**config.mk**
```make
export PLATFORM = ihp-sg13g2
export DESIGN_NAME = mem_arbiter
export DESIGN_NICKNAME = d
export VERILOG_FILES = /design/src/rtl/mem_arbiter.sv
export SDC_FILE = /design/constraint.sdc
export NUM_CORES = 1
export LEC_CHECK = 0
export ABC_AREA = 1
export BUFFER_PORTS_ARGS = -buffer_cell sg13g2_buf_2
export CAP_MARGIN = 15
export CORE_MARGIN = 24
export CORE_UTILIZATION = 35
export DETAILED_ROUTE_END_ITERATION = 10
export HOLD_SLACK_MARGIN = 0.02
export RECOVER_POWER = 50
export SYNTH_ARGS = -nofsm -noshare
export SYNTH_HDL_FRONTEND = slang
export SYNTH_SLANG_ARGS = --single-unit
export TNS_END_PERCENT = 30
```
**constraint.sdc**
```tcl
create_clock -name clk -period 1.58 [get_ports clk]
set_clock_uncertainty 0.15 [all_clocks]
set_input_delay 0.158 -clock clk [delete_from_list [all_inputs] [get_ports clk]]
set_output_delay 0.158 -clock clk [all_outputs]
set_load 0.03 [all_outputs]
```
**src/rtl/mem_arbiter.sv**
```systemverilog
// ---------------------------------------------------------------------------
// mem_arbiter : arbiter and sequencer for one shared single-port memory
//               (fetch vs. load/store), with a bounded data-burst rule
// Revision    : 1.0  initial release
// ---------------------------------------------------------------------------
`default_nettype none

module mem_arbiter #(
  parameter int ADDR_W         = 32,
  parameter int DATA_W         = 32,
  parameter int MAX_DATA_BURST = 4
) (
  input  logic              clk,
  input  logic              rst,
  input  logic              if_req,
  input  logic [ADDR_W-1:0] if_addr,
  output logic              if_ack,
  output logic [DATA_W-1:0] if_rdata,
  input  logic              d_req,
  input  logic              d_we,
  input  logic [ADDR_W-1:0] d_addr,
  input  logic [DATA_W-1:0] d_wdata,
  output logic              d_ack,
  output logic [DATA_W-1:0] d_rdata,
  output logic [ADDR_W-1:0] mem_addr,
  output logic [DATA_W-1:0] mem_write_data,
  output logic              mem_MemWrite,
  output logic              mem_MemRead,
  input  logic [DATA_W-1:0] mem_read_data,
  output logic              busy
);

  localparam int BURST_W = $clog2(MAX_DATA_BURST + 1);
  localparam logic [BURST_W-1:0] BURST_MAX = BURST_W'(MAX_DATA_BURST);

  typedef enum logic [1:0] {
    IDLE   = 2'd0,
    ACCESS = 2'd1,
    DONE   = 2'd2
  } state_t;

  state_t              state_q, state_d;
  logic                owner_d_q, owner_d_d;   // 1 = data requester owns the access
  logic                we_q, we_d;
  logic [ADDR_W-1:0]   addr_q, addr_d;
  logic [DATA_W-1:0]   wdata_q, wdata_d;
  logic [BURST_W-1:0]  burst_q, burst_d;
  logic [DATA_W-1:0]   if_rdata_q, d_rdata_q;

  logic grant_d, grant_i;

  always_comb begin
    state_d   = state_q;
    owner_d_d = owner_d_q;
    we_d      = we_q;
    addr_d    = addr_q;
    wdata_d   = wdata_q;
    burst_d   = burst_q;
    grant_d   = 1'b0;
    grant_i   = 1'b0;

    case (state_q)
      IDLE: begin
        // A waiting fetch wins only once data has used up its burst allowance.
        grant_d = d_req && !(if_req && (burst_q == BURST_MAX));
        grant_i = if_req && !grant_d;
        if (grant_d) begin
          owner_d_d = 1'b1;
          we_d      = d_we;
          addr_d    = d_addr;
          wdata_d   = d_wdata;
          state_d   = ACCESS;
          if (!if_req)
            burst_d = '0;
          else if (burst_q != BURST_MAX)
            burst_d = burst_q + 1'b1;
        end else if (grant_i) begin
          owner_d_d = 1'b0;
          we_d      = 1'b0;
          addr_d    = if_addr;
          wdata_d   = '0;
          burst_d   = '0;
          state_d   = ACCESS;
        end
      end
      ACCESS:  state_d = DONE;
      DONE:    state_d = IDLE;
      default: state_d = IDLE;
    endcase
  end

  always_ff @(posedge clk) begin
    if (rst) begin
      state_q    <= IDLE;
      owner_d_q  <= 1'b0;
      we_q       <= 1'b0;
      addr_q     <= '0;
      wdata_q    <= '0;
      burst_q    <= '0;
      if_rdata_q <= '0;
      d_rdata_q  <= '0;
    end else begin
      state_q   <= state_d;
      owner_d_q <= owner_d_d;
      we_q      <= we_d;
      addr_q    <= addr_d;
      wdata_q   <= wdata_d;
      burst_q   <= burst_d;
      if (state_q == ACCESS && !we_q) begin
        if (owner_d_q)
          d_rdata_q <= mem_read_data;
        else
          if_rdata_q <= mem_read_data;
      end
    end
  end

  // Memory strobes are gated by ACCESS so nothing reaches the memory otherwise.
  assign mem_addr       = (state_q == ACCESS) ? addr_q : '0;
  assign mem_write_data = (state_q == ACCESS && we_q) ? wdata_q : '0;
  assign mem_MemWrite   = (state_q == ACCESS) && we_q;
  assign mem_MemRead    = (state_q == ACCESS) && !we_q;

  assign if_ack   = (state_q == DONE) && !owner_d_q;
  assign d_ack    = (state_q == DONE) && owner_d_q;
  assign if_rdata = if_rdata_q;
  assign d_rdata  = d_rdata_q;
  assign busy     = (state_q != IDLE);

endmodule

`default_nettype wire

```
==> impl_metrics.csv, run 1 <==
group,metric,value,unit
status,status,"complete, but fails checks",
status,failed_checks,"max-fanout violations",
power_and_ir_drop,vdd_ir_drop_max,11100,uV
setup_path,end_kind,"flop",
synthesis,yosysWarnings,1,
route,drtPass1Iterations,5,
synthesis,synth.most_common_cell,"dfrbpq_1",
synthesis,synth_cells,767,
sta,worst-slew-pin-transition,0.184,ns
route,drt_wl_total,35400,um
clocking,htree_num_levels,5,
floorplan,taps,0,
power_and_ir_drop,p_leak,1130,nW
power_and_ir_drop,p_per_area,542,nW/um^2
floorplan,die_w,238,um
global_route,top_usage_layer,"Metal2",
synthesis,synth_top_cell_area_share,52.2,%
floorplan,core_area,35200,sq um
global_route,use_metal4,0.400,%
placed_design,io_buffers,265,
run,cap_violations,0,
sta,period_needed,1.53,ns
sta,period_share,96.9,%
route,drt_iter0_drc,478,
route,via_per_inst,5.18,
cells_and_area,antennaDiodeCount,0,
global_route,grt_max_degree,17,
setup_path,reg2reg_from,"state_q[1]$_SDFFE_PP0P_",
synthesis,yosys-top-cells-area,"dfrbpq_1 52%, a21oi_1 7.1%, o21ai_1 6.9%",
clocking,clockBufferDepth,3,
route,routedWlPerCell,25.3,um
clocking,root_buffer,"buf_8",
global_route,antenna_found_initial,0,
global_route,metal3_usage,12.1,%
setup_path,crit_required,1.67,ns
clocking,cts_tree,"built",
synthesis,yosysTopAreaCell,"dfrbpq_1",
min_path,min_from,"wdata_q[12]$_SDFFE_PP0P_",
cells_and_area,areaGrowthSynthToFinish,54.3,%
clocking,clkTransAtPathRegs,0.03,ns
setup_path,crit_path_max_fanout,8,
sta,fanout_violations,1,
sta,hold_violations,0,
setup_path,startpoint,"if_req",
floorplan,ios,266,
synthesis,synth_common_cells,"135 x dfrbpq_1, 99 x a21oi_1, 97 x o21ai_1, 86 x nand2_1, 77 x nor2b_1",
clocking,clock-sinks,135,
synthesis,syn_avg_cell_area,16.5,sq um
sta,finalSetupTns,0,ns
cells_and_area,drive_above_1_share,23.9,%
route,num_vias,7242,
floorplan,fp.dieH,238,um
floorplan,dieArea,56800,sq um
synthesis,ys_seq_elements,135,
sta,finalSetupViolCount,0,
global_route,grt_pass1_vias,7477,
global_route,metal2_usage,21.3,%
global_route,grt_use_total,8.18,%
placed_design,globalplace.congestion,0.560,
synthesis,ys_seq_area_share,52.2,%
global_route,gr-total-overflow,0,
clocking,numCtsBuffers,49,
sta,slew-limit-headroom,92.7,%
synthesis,synth_ff_type,"dfrbpq_1",
synthesis,synth.distinct_cells,24,
sta,fmaxAchievable,0.653,GHz
setup_path,cp-start-kind,"input port",
global_route,grt_pass1_wl,53600,um
synthesis,syn-cell-area,12700,sq um
min_path,hold_path_class,"reg -> reg",
floorplan,row_count,49,
clocking,insertion_delay,0.36,ns
cells_and_area,nets,1525,
setup_path,worstPathArrival,1.63,ns
placed_design,place_hpwl,26500,um
setup_path,criticalPathCategory,"in -> reg",
cells_and_area,final_util,55.5,%
route,ant_nets,0,
sta,drv_slew,0,
route,drc,0,
floorplan,start_util,36.0,%
==> path summary, 6_finish.rpt <==
check	to	slack (ns)	cells after the start
worst min-delay path	wdata_q[12]$_SDFFE_PP0P_	0.15	2
worst max-delay path	wdata_q[19]$_SDFFE_PP0P_	0.05	10
worst max register to register	wdata_q[19]$_SDFFE_PP0P_	0.10	6
worst min register to register	wdata_q[12]$_SDFFE_PP0P_	0.15	2
==> per-layer routing <==
| layer | wire, um | part of all wire (%) | up-vias |
|---|---|---|---|
| Metal5 | 6 | 0.017 | - |
| Metal4 | 1620 | 4.6 | 2 |
| Metal3 | 14500 | 41 | 208 |
| Metal2 | 19200 | 54 | 3249 |
| Metal1 | - | - | 3783 |
==> placed cells by master (no fill, tap or decap), drive strengths merged <==
master / instances
buf: 425
tiehi: 135
dfrbpq: 135
dlygate4sd3: 133
nand2: 110
a21oi: 99
o21ai: 97
nor2b: 97
inv: 50
nor2: 40
nand4: 35
nand3: 35
nor3: 5
xnor2: 1
==> layout make-up <==
| class | instances | area (sq um) |
|---|---|---|
| Clock inverter | 7 | 38.1 |
| Sequential cell | 135 | 6620 |
| Clock buffer | 49 | 1500 |
| Inverter | 43 | 263 |
| Fill cell | 1957 | 15700 |
| Multi-Input combinational cell | 519 | 4700 |
| Timing Repair Buffer | 509 | 5450 |
| Tie cell | 135 | 980 |
==> worst max-delay path, cell delays in order <==
cell and delay, ns:
dlygate4sd3_1 0.37, buf_1 0.11, nand2_1 0.05, inv_1 0.04, nand2_2 0.09, buf_4 0.14, buf_1 0.11, nand4_1 0.10
a21oi_1 0.08, dlygate4sd3_1 0.38
==> repair_timing <==
| action | in CTS | in global routing |
|---|---|---|
| setup endpoints to repair | 58 | 46 |
| endpoints found under the hold margin | 135 | 0 |
| resized for setup | 6 | 24 |
| setup buffers | 1 | 1 |
| pin swaps | 1 | 0 |
| hold buffers | 133 | 0 |
==> flip-flops by register name (all words and copies together), names as in the netlist <==
name       cells
owner_d_q      1
addr_q        32
wdata_q       32
burst_q        3
if_rdata      32
we_q           1
d_rdata       32
state_q        2
==> metrics by stage <==
stage / hold WS (ns) / instances / setup slack [ns] / instance area (sq um) / power [mW]
floorplan: 0.119 / 901 / 0.242 / 13600 / 5.84
global placement: 0.140 / 1206 / 0.185 / 15800 / 6.13
detailed placement: 0.147 / 1206 / 0.187 / 15800 / 6.14
CTS: 0.145 / 1396 / 0.0199 / 19600 / 10.7
global route: 0.163 / 1397 / -0.00335 / 19500 / 11.0
finish: 0.153 / 1397 / 0.0485 / 19500 / 10.6
==> cells by family after synthesis <==
| kind of cell | count (synthesis) | synth area share, % |
|---|---|---|
| AND/OR/NAND/NOR | 322 | 22.8 |
| AO/OA/AOI/OAI | 196 | 14.0 |
| flip-flops | 135 | 52.2 |
| buffers and inverters | 112 | 10.8 |
| XOR/XNOR | 1 | 0.115 |
| other | 1 | 0.0573 |
==> report_power, final <==
group,switching (mW),total (mW),internal [mW]
combinational,0.664,1.27,0.609
clock,1.28,4.29,3.01
sequential,0.0906,5.04,4.95
Power figures use the tool's default switching activity.
==> run 2: changes to the inputs <==
--- a/config.mk
+++ b/config.mk
@@ -6,13 +6,14 @@
 export NUM_CORES = 1
 export LEC_CHECK = 0
 export ABC_AREA = 1
-export BUFFER_PORTS_ARGS = -buffer_cell sg13g2_buf_2
+export BUFFER_PORTS_ARGS = -buffer_cell sg13g2_buf_1
 export CAP_MARGIN = 15
 export CORE_MARGIN = 24
 export CORE_UTILIZATION = 35
 export DETAILED_ROUTE_END_ITERATION = 10
 export HOLD_SLACK_MARGIN = 0.02
 export RECOVER_POWER = 50
+export SETUP_SLACK_MARGIN = 0.15
 export SYNTH_ARGS = -nofsm -noshare
 export SYNTH_HDL_FRONTEND = slang
 export SYNTH_SLANG_ARGS = --single-unit
==> run 2 against run 1 <==
- the run still ends with max-fanout violations unresolved
- maximum frequency increased by 1.7%
- critical path depth decreased by 3
- routed wire length increased by 2.4%
- setup slack improved by 0.025 ns
- sequential power about the same
- die area unchanged
- combinational power about the same
- worst hold slack got worse by 0.098 ns
- global-route usage increased by 0.092 points
- first-iteration DRC count increased by 15%
==> impl_metrics.csv, run 2 (synthesis results as in run 1) <==
group,metric,value,unit
global_route,antenna_found_initial,0,
cells_and_area,nFillCells,1906,
placed_design,place.detailed.instances,1212,
global_route,grt_use_total,8.27,%
sta,timing.final.ws_setup,0.0738,ns
global_route,gr-total-overflow,0,
clocking,clockBufferDepth,3,
route,wl_metal4,1970,um
global_route,grt_pass1_vias,7507,
global_route,grt_pass1_wl,54300,um
cells_and_area,nets,1537,
cells_and_area,multiInputGateArea,4730,sq um
floorplan,row_count,49,
sta,hold_ws,0.0551,ns
floorplan,taps,0,
placed_design,io_buffers,265,
route,drtPass1Iterations,5,
min_path,hold_path_class,"in -> reg",
sta,hold_violations,0,
clocking,cts_tree,"built",
sta,worst-slew-pin-transition,0.273,ns
setup_path,crit_required,1.27,ns
cells_and_area,mostFrequentLayoutCell,"buf_1",
clocking,insertion_delay,0.37,ns
placed_design,place_hpwl,26500,um
status,failed_checks,"max-fanout violations",
global_route,grt_max_degree,17,
sta,period_needed,1.51,ns
sta,drv_slew,0,
sta,slew-limit-headroom,89.1,%
setup_path,worstPathArrival,1.20,ns
clocking,clock-sinks,135,
status,status,"complete, but fails checks",
floorplan,ios,266,
route,drt-metal2-wl,19600,um
cells_and_area,layout_common_cells,"318 x buf_1, 135 x tiehi, 133 x dfrbpq_1",
clocking,htree_num_levels,5,
power_and_ir_drop,p_per_area,537,nW/um^2
clocking,numCtsBuffers,49,
cells_and_area,final_util,55.9,%
floorplan,fp.dieH,238,um
sta,fmaxAchievable,0.664,GHz
setup_path,crit_path_max_fanout,8,
power_and_ir_drop,p_leak,1130,nW
floorplan,dieArea,56800,sq um
route,num_vias,7332,
cells_and_area,antennaDiodeCount,0,
setup_path,cp-start-kind,"flop",
cells_and_area,drive_above_1_share,13.3,%
setup_path,criticalPathCategory,"reg -> out",
cells_and_area,final_cells,1409,
cells_and_area,seqCellArea,6620,sq um
route,drt_wl_total,36200,um
route,via_per_inst,5.20,
route,drt_iter0_drc,548,
route,wl_metal3,14700,um
floorplan,die_w,238,um
sta,rsz0062_at_grt,"true",
power_and_ir_drop,vdd_ir_drop_max,9180,uV
cells_and_area,areaGrowthSynthToFinish,55.3,%
placed_design,dp_slack,0.128,ns
clocking,clkTransAtPathRegs,0.02,ns
clocking,root_buffer,"buf_8",
run,cap_violations,0,
setup_path,end_kind,"output pin",
route,drc,0,
sta,fanout_violations,1,
sta,finalSetupViolCount,0,
floorplan,core_area,35200,sq um
placed_design,globalplace.congestion,0.574,
route,routedWlPerCell,25.7,um
floorplan,start_util,36.0,%
route,ant_nets,0,
sta,period_share,95.3,%
## run 2: changes by cell type in the layout (fill, tap and decap cells not counted), moves of 8 or more
cell / before / now
nor2b_2: 25 / 38
buf_2: 210 / 39
buf_8: 37 / 58
nor2b_1: 72 / 59
buf_4: 14 / 6
buf_1: 148 / 318
## run 2: worst max-delay path: stages (launching register included)
cell and delay, ns:
dfrbpq_1 0.20, inv_4 0.04, nand2_2 0.06, buf_4 0.11, buf_8 0.09, buf_4 0.10, nor2b_1 0.09, buf_2 0.15
## run 2: what timing repair did
| action | 4_1_cts | 5_1_grt |
|---|---|---|
| pin swaps | 0 | 0 |
| endpoints found under the hold margin | 132 | 0 |
| setup endpoints to repair | 64 | 75 |
| setup buffers | 5 | 4 |
| hold buffers | 132 | 0 |
| gates resized for setup | 67 | 63 |
## run 2: per-layer routing
| layer | GRT usage, % | up-vias | part of all wire (%) |
|---|---|---|---|
| Metal5 | 0 | - | 0 |
| Metal4 | 0.748 | 0 | 5.4 |
| Metal3 | 12.2 | 201 | 41 |
| Metal2 | 21.2 | 3329 | 54 |
| Metal1 | - | 3802 | - |
## run 2: worst paths after layout
kind / start / endpoint / slack (ns) / cells past startpoint
worst min register to register: wdata_q[19]$_SDFFE_PP0P_ / wdata_q[19]$_SDFFE_PP0P_ / 0.15 / 2
worst max-delay path: state_q[1]$_SDFFE_PP0P_ / mem_addr[24] / 0.07 / 7
worst min-delay path: d_req / state_q[0]$_SDFFE_PP0P_ / 0.06 / 5
worst max register to register: state_q[1]$_SDFFE_PP0P_ / d_rdata[19]$_SDFFE_PP0P_ / 0.15 / 9
## run 2: power by group
| part | total [mW] | internal (mW) | switching, mW |
|---|---|---|---|
| sequential | 5.04 | 4.95 | 0.0891 |
| clock | 4.25 | 3.01 | 1.24 |
| combinational | 1.26 | 0.592 | 0.671 |
| total | 10.6 | 8.56 | 2.00 |
## run 2: layout make-up
class,count,area share [%]
clock buffers,49,7.65
clock inverters,7,0.194
tie cells,135,4.98
flip-flops and latches,135,33.6
inverters,43,1.31
multi-input cells,519,24.1
repair buffers,521,28.2
## run 2: stage by stage
stage               instance area [sq um]  power (mW)  TNS [ns]
floorplan                           13600        5.84         0
finish                              19700        10.6         0
CTS                                 19300        10.6         0
detailed placement                  15400        6.08         0
global route                        19700        10.9  -0.00110
global placement                    15400        6.07         0
==> run 3: changes to the inputs <==
--- a/config.mk
+++ b/config.mk
@@ -7,7 +7,6 @@
 export LEC_CHECK = 0
 export ABC_AREA = 1
 export BUFFER_PORTS_ARGS = -buffer_cell sg13g2_buf_1
-export CAP_MARGIN = 15
 export CORE_MARGIN = 24
 export CORE_UTILIZATION = 35
 export DETAILED_ROUTE_END_ITERATION = 10
==> constraint.sdc (replaced) <==
create_clock -name clk -period 1.5 [get_ports clk]
set_clock_uncertainty 0.15 [all_clocks]
set_input_delay 0.15 -clock clk [delete_from_list [all_inputs] [get_ports clk]]
set_output_delay 0.15 -clock clk [all_outputs]
set_load 0.03 [all_outputs]
==> run 3 against run 2 <==
- highest routed layer unchanged
- critical endpoint is now mem_write_data[31]
- combinational power increased by 25%
- largest cell class unchanged
- largest power group unchanged
- sequential share of layout area decreased by 1.8 points
- power increased by 8.0%
- critical path type unchanged
- non-clock buffer count increased by 19
- worst hold slack improved by 0.093 ns
- routed wire length increased by 2.9%
- the flow still finishes with violations (max-fanout violations)
==> impl_metrics.csv, run 3 (synthesis results as in run 1) <==
group,metric,value,unit
status,status,"complete, but fails checks",
status,failed_checks,"max-fanout violations",
sta,finalSetupViolCount,0,
route,drc,0,
power_and_ir_drop,p_total,11.4,mW
power_and_ir_drop,p_leak,1100,nW
global_route,grt_max_degree,17,
placed_design,dp_slack,0.0488,ns
setup_path,reg2reg_depth,12,
setup_path,crit_required,1.20,ns
setup_path,cp-start-kind,"flop",
cells_and_area,antennaDiodeCount,0,
power_and_ir_drop,p_sw,2.20,mW
min_path,min_to,"wdata_q[25]$_SDFFE_PP0P_",
floorplan,fp.dieH,238,um
sta,period_needed,1.50,ns
clocking,cts_tree,"built",
route,ant_nets,0,
cells_and_area,nets,1556,
run,cap_violations,0,
setup_path,end_kind,"output pin",
cells_and_area,areaGrowthSynthToFinish,64.1,%
sta,drv_slew,0,
power_and_ir_drop,p_int,9.21,mW
sta,hold_violations,0,
sta,fmaxAchievable,0.668,GHz
route,via_per_inst,5.19,
power_and_ir_drop,p_seq_share,46.6,%
cells_and_area,mostFrequentLayoutCell,"buf_1",
clocking,clkTransAtPathRegs,0.03,ns
sta,worst-slew-pin-transition,0.202,ns
floorplan,core_area,35200,sq um
cells_and_area,seqCellArea,6620,sq um
setup_path,crit_path_max_fanout,8,
setup_path,rrSetupSlack,0.05,ns
clocking,insertion_delay,0.37,ns
clocking,clockBufferDepth,3,
route,drt_wl_total,37300,um
placed_design,globalplace.congestion,0.566,
sta,fanout_violations,1,
min_path,hold_depth,2,
global_route,gr-total-overflow,0,
power_and_ir_drop,p_per_area,549,nW/um^2
placed_design,place.detailed.instances,1212,
clocking,clock-sinks,135,
min_path,hold_path_class,"reg -> reg",
floorplan,die_w,238,um
cells_and_area,final_util,59.0,%
cells_and_area,postLayoutCellArea,20800,sq um
power_and_ir_drop,netSwitchingFraction,19.3,%
placed_design,io_buffers,265,
route,num_vias,7413,
floorplan,dieArea,56800,sq um
clocking,htree_num_levels,5,
global_route,grt_pass1_vias,7396,
floorplan,ios,266,
cells_and_area,final_cells,1428,
power_and_ir_drop,p_comb_share,13.8,%
sta,hold_ws,0.148,ns
setup_path,criticalPathCategory,"reg -> out",
setup_path,r2r-end,"d_rdata[14]$_SDFFE_PP0P_",
cells_and_area,layout_common_cells,"271 x buf_1, 135 x tiehi, 132 x dfrbpq_1, 132 x dlygate4sd3_1",
sta,slew-limit-headroom,92.0,%
route,drtPass1Iterations,4,
floorplan,row_count,49,
power_and_ir_drop,p_clk_share,39.6,%
power_and_ir_drop,vdd_ir_drop_max,10200,uV
floorplan,start_util,36.0,%
sta,timing.final.ws_setup,0.00317,ns
sta,period_share,99.8,%
cells_and_area,drive_above_1_share,18.8,%
min_path,min_from,"wdata_q[25]$_SDFFE_PP0P_",
global_route,grt_use_total,8.35,%
route,drt_iter0_drc,470,
cells_and_area,nFillCells,1791,
global_route,grt_pass1_wl,54600,um
clocking,root_buffer,"buf_8",
sta,finalSetupTns,0,ns
cells_and_area,multiInputGateArea,4790,sq um
clocking,numCtsBuffers,49,
floorplan,taps,0,
global_route,antenna_found_initial,0,
route,routedWlPerCell,26.1,um
setup_path,worstPathArrival,1.20,ns
placed_design,post_dp_cell_area,15400,sq um
placed_design,place_hpwl,26400,um
setup_path,reg2reg_from,"state_q[1]$_SDFFE_PP0P_",
sta,rsz0062_at_grt,"true",
## run 3: power by group through the flow
stage                     combinational [mW]  sequential (mW)  clock, mW
after global routing                    1.70             5.33       4.78
after detailed placement                1.07             5.35          0
final                                   1.57             5.31       4.52
after CTS                               1.34             5.31       4.60
after floorplan                        0.728             5.42          0
after global placement                  1.06             5.34          0
## run 3: worst max-delay path by stage
stage                                        from            endpoint  slack [ns]  cells past startpoint
final                     state_q[1]$_SDFFE_PP0P_  mem_write_data[31]       0.003                      7
after global routing      state_q[1]$_SDFFE_PP0P_  mem_write_data[31]       -0.06                      7
after CTS                 state_q[1]$_SDFFE_PP0P_        mem_addr[23]        0.02                      8
after detailed placement  state_q[0]$_SDFFE_PP0P_         mem_addr[1]        0.05                      7
after global placement    state_q[0]$_SDFFE_PP0P_        mem_addr[23]        0.11                      7
after floorplan           state_q[0]$_SDFFE_PP0P_  mem_write_data[10]        0.17                      6
## run 3: per-layer routing
metal | vias up | part of all wire, % | wire [um] | GRT usage (%)
Metal1 | 3843 | - | - | -
Metal2 | 3346 | 55 | 20600 | 21.8
Metal5 | - | 0 | 0 | 0
Metal3 | 224 | 40 | 15000 | 12.1
Metal4 | 0 | 4.4 | 1650 | 0.551
## run 3: timing repair
action                                  in CTS  in global routing
endpoints found under the setup margin      81                188
hold buffers                               132                  0
setup buffers                               10                 18
pin swaps                                    1                 28
endpoints found under the hold margin      133                  0
resized for setup                           79                193
## run 3: layout make-up
class / count / share of cell area, %
clock buffers: 49 / 7.24
multi-input cells: 519 / 23.0
inverters: 43 / 1.27
flip-flops and latches: 135 / 31.8
clock inverters: 7 / 0.183
tie cells: 135 / 4.71
repair buffers: 540 / 31.7
## run 3: critical path, cell delays in order, from the launching register on
cell and delay [ns]:
dfrbpq_2 0.19, inv_4 0.03, nand2_2 0.08, nor2b_2 0.10, inv_4 0.08, buf_2 0.11, nor2b_1 0.10, buf_2 0.14
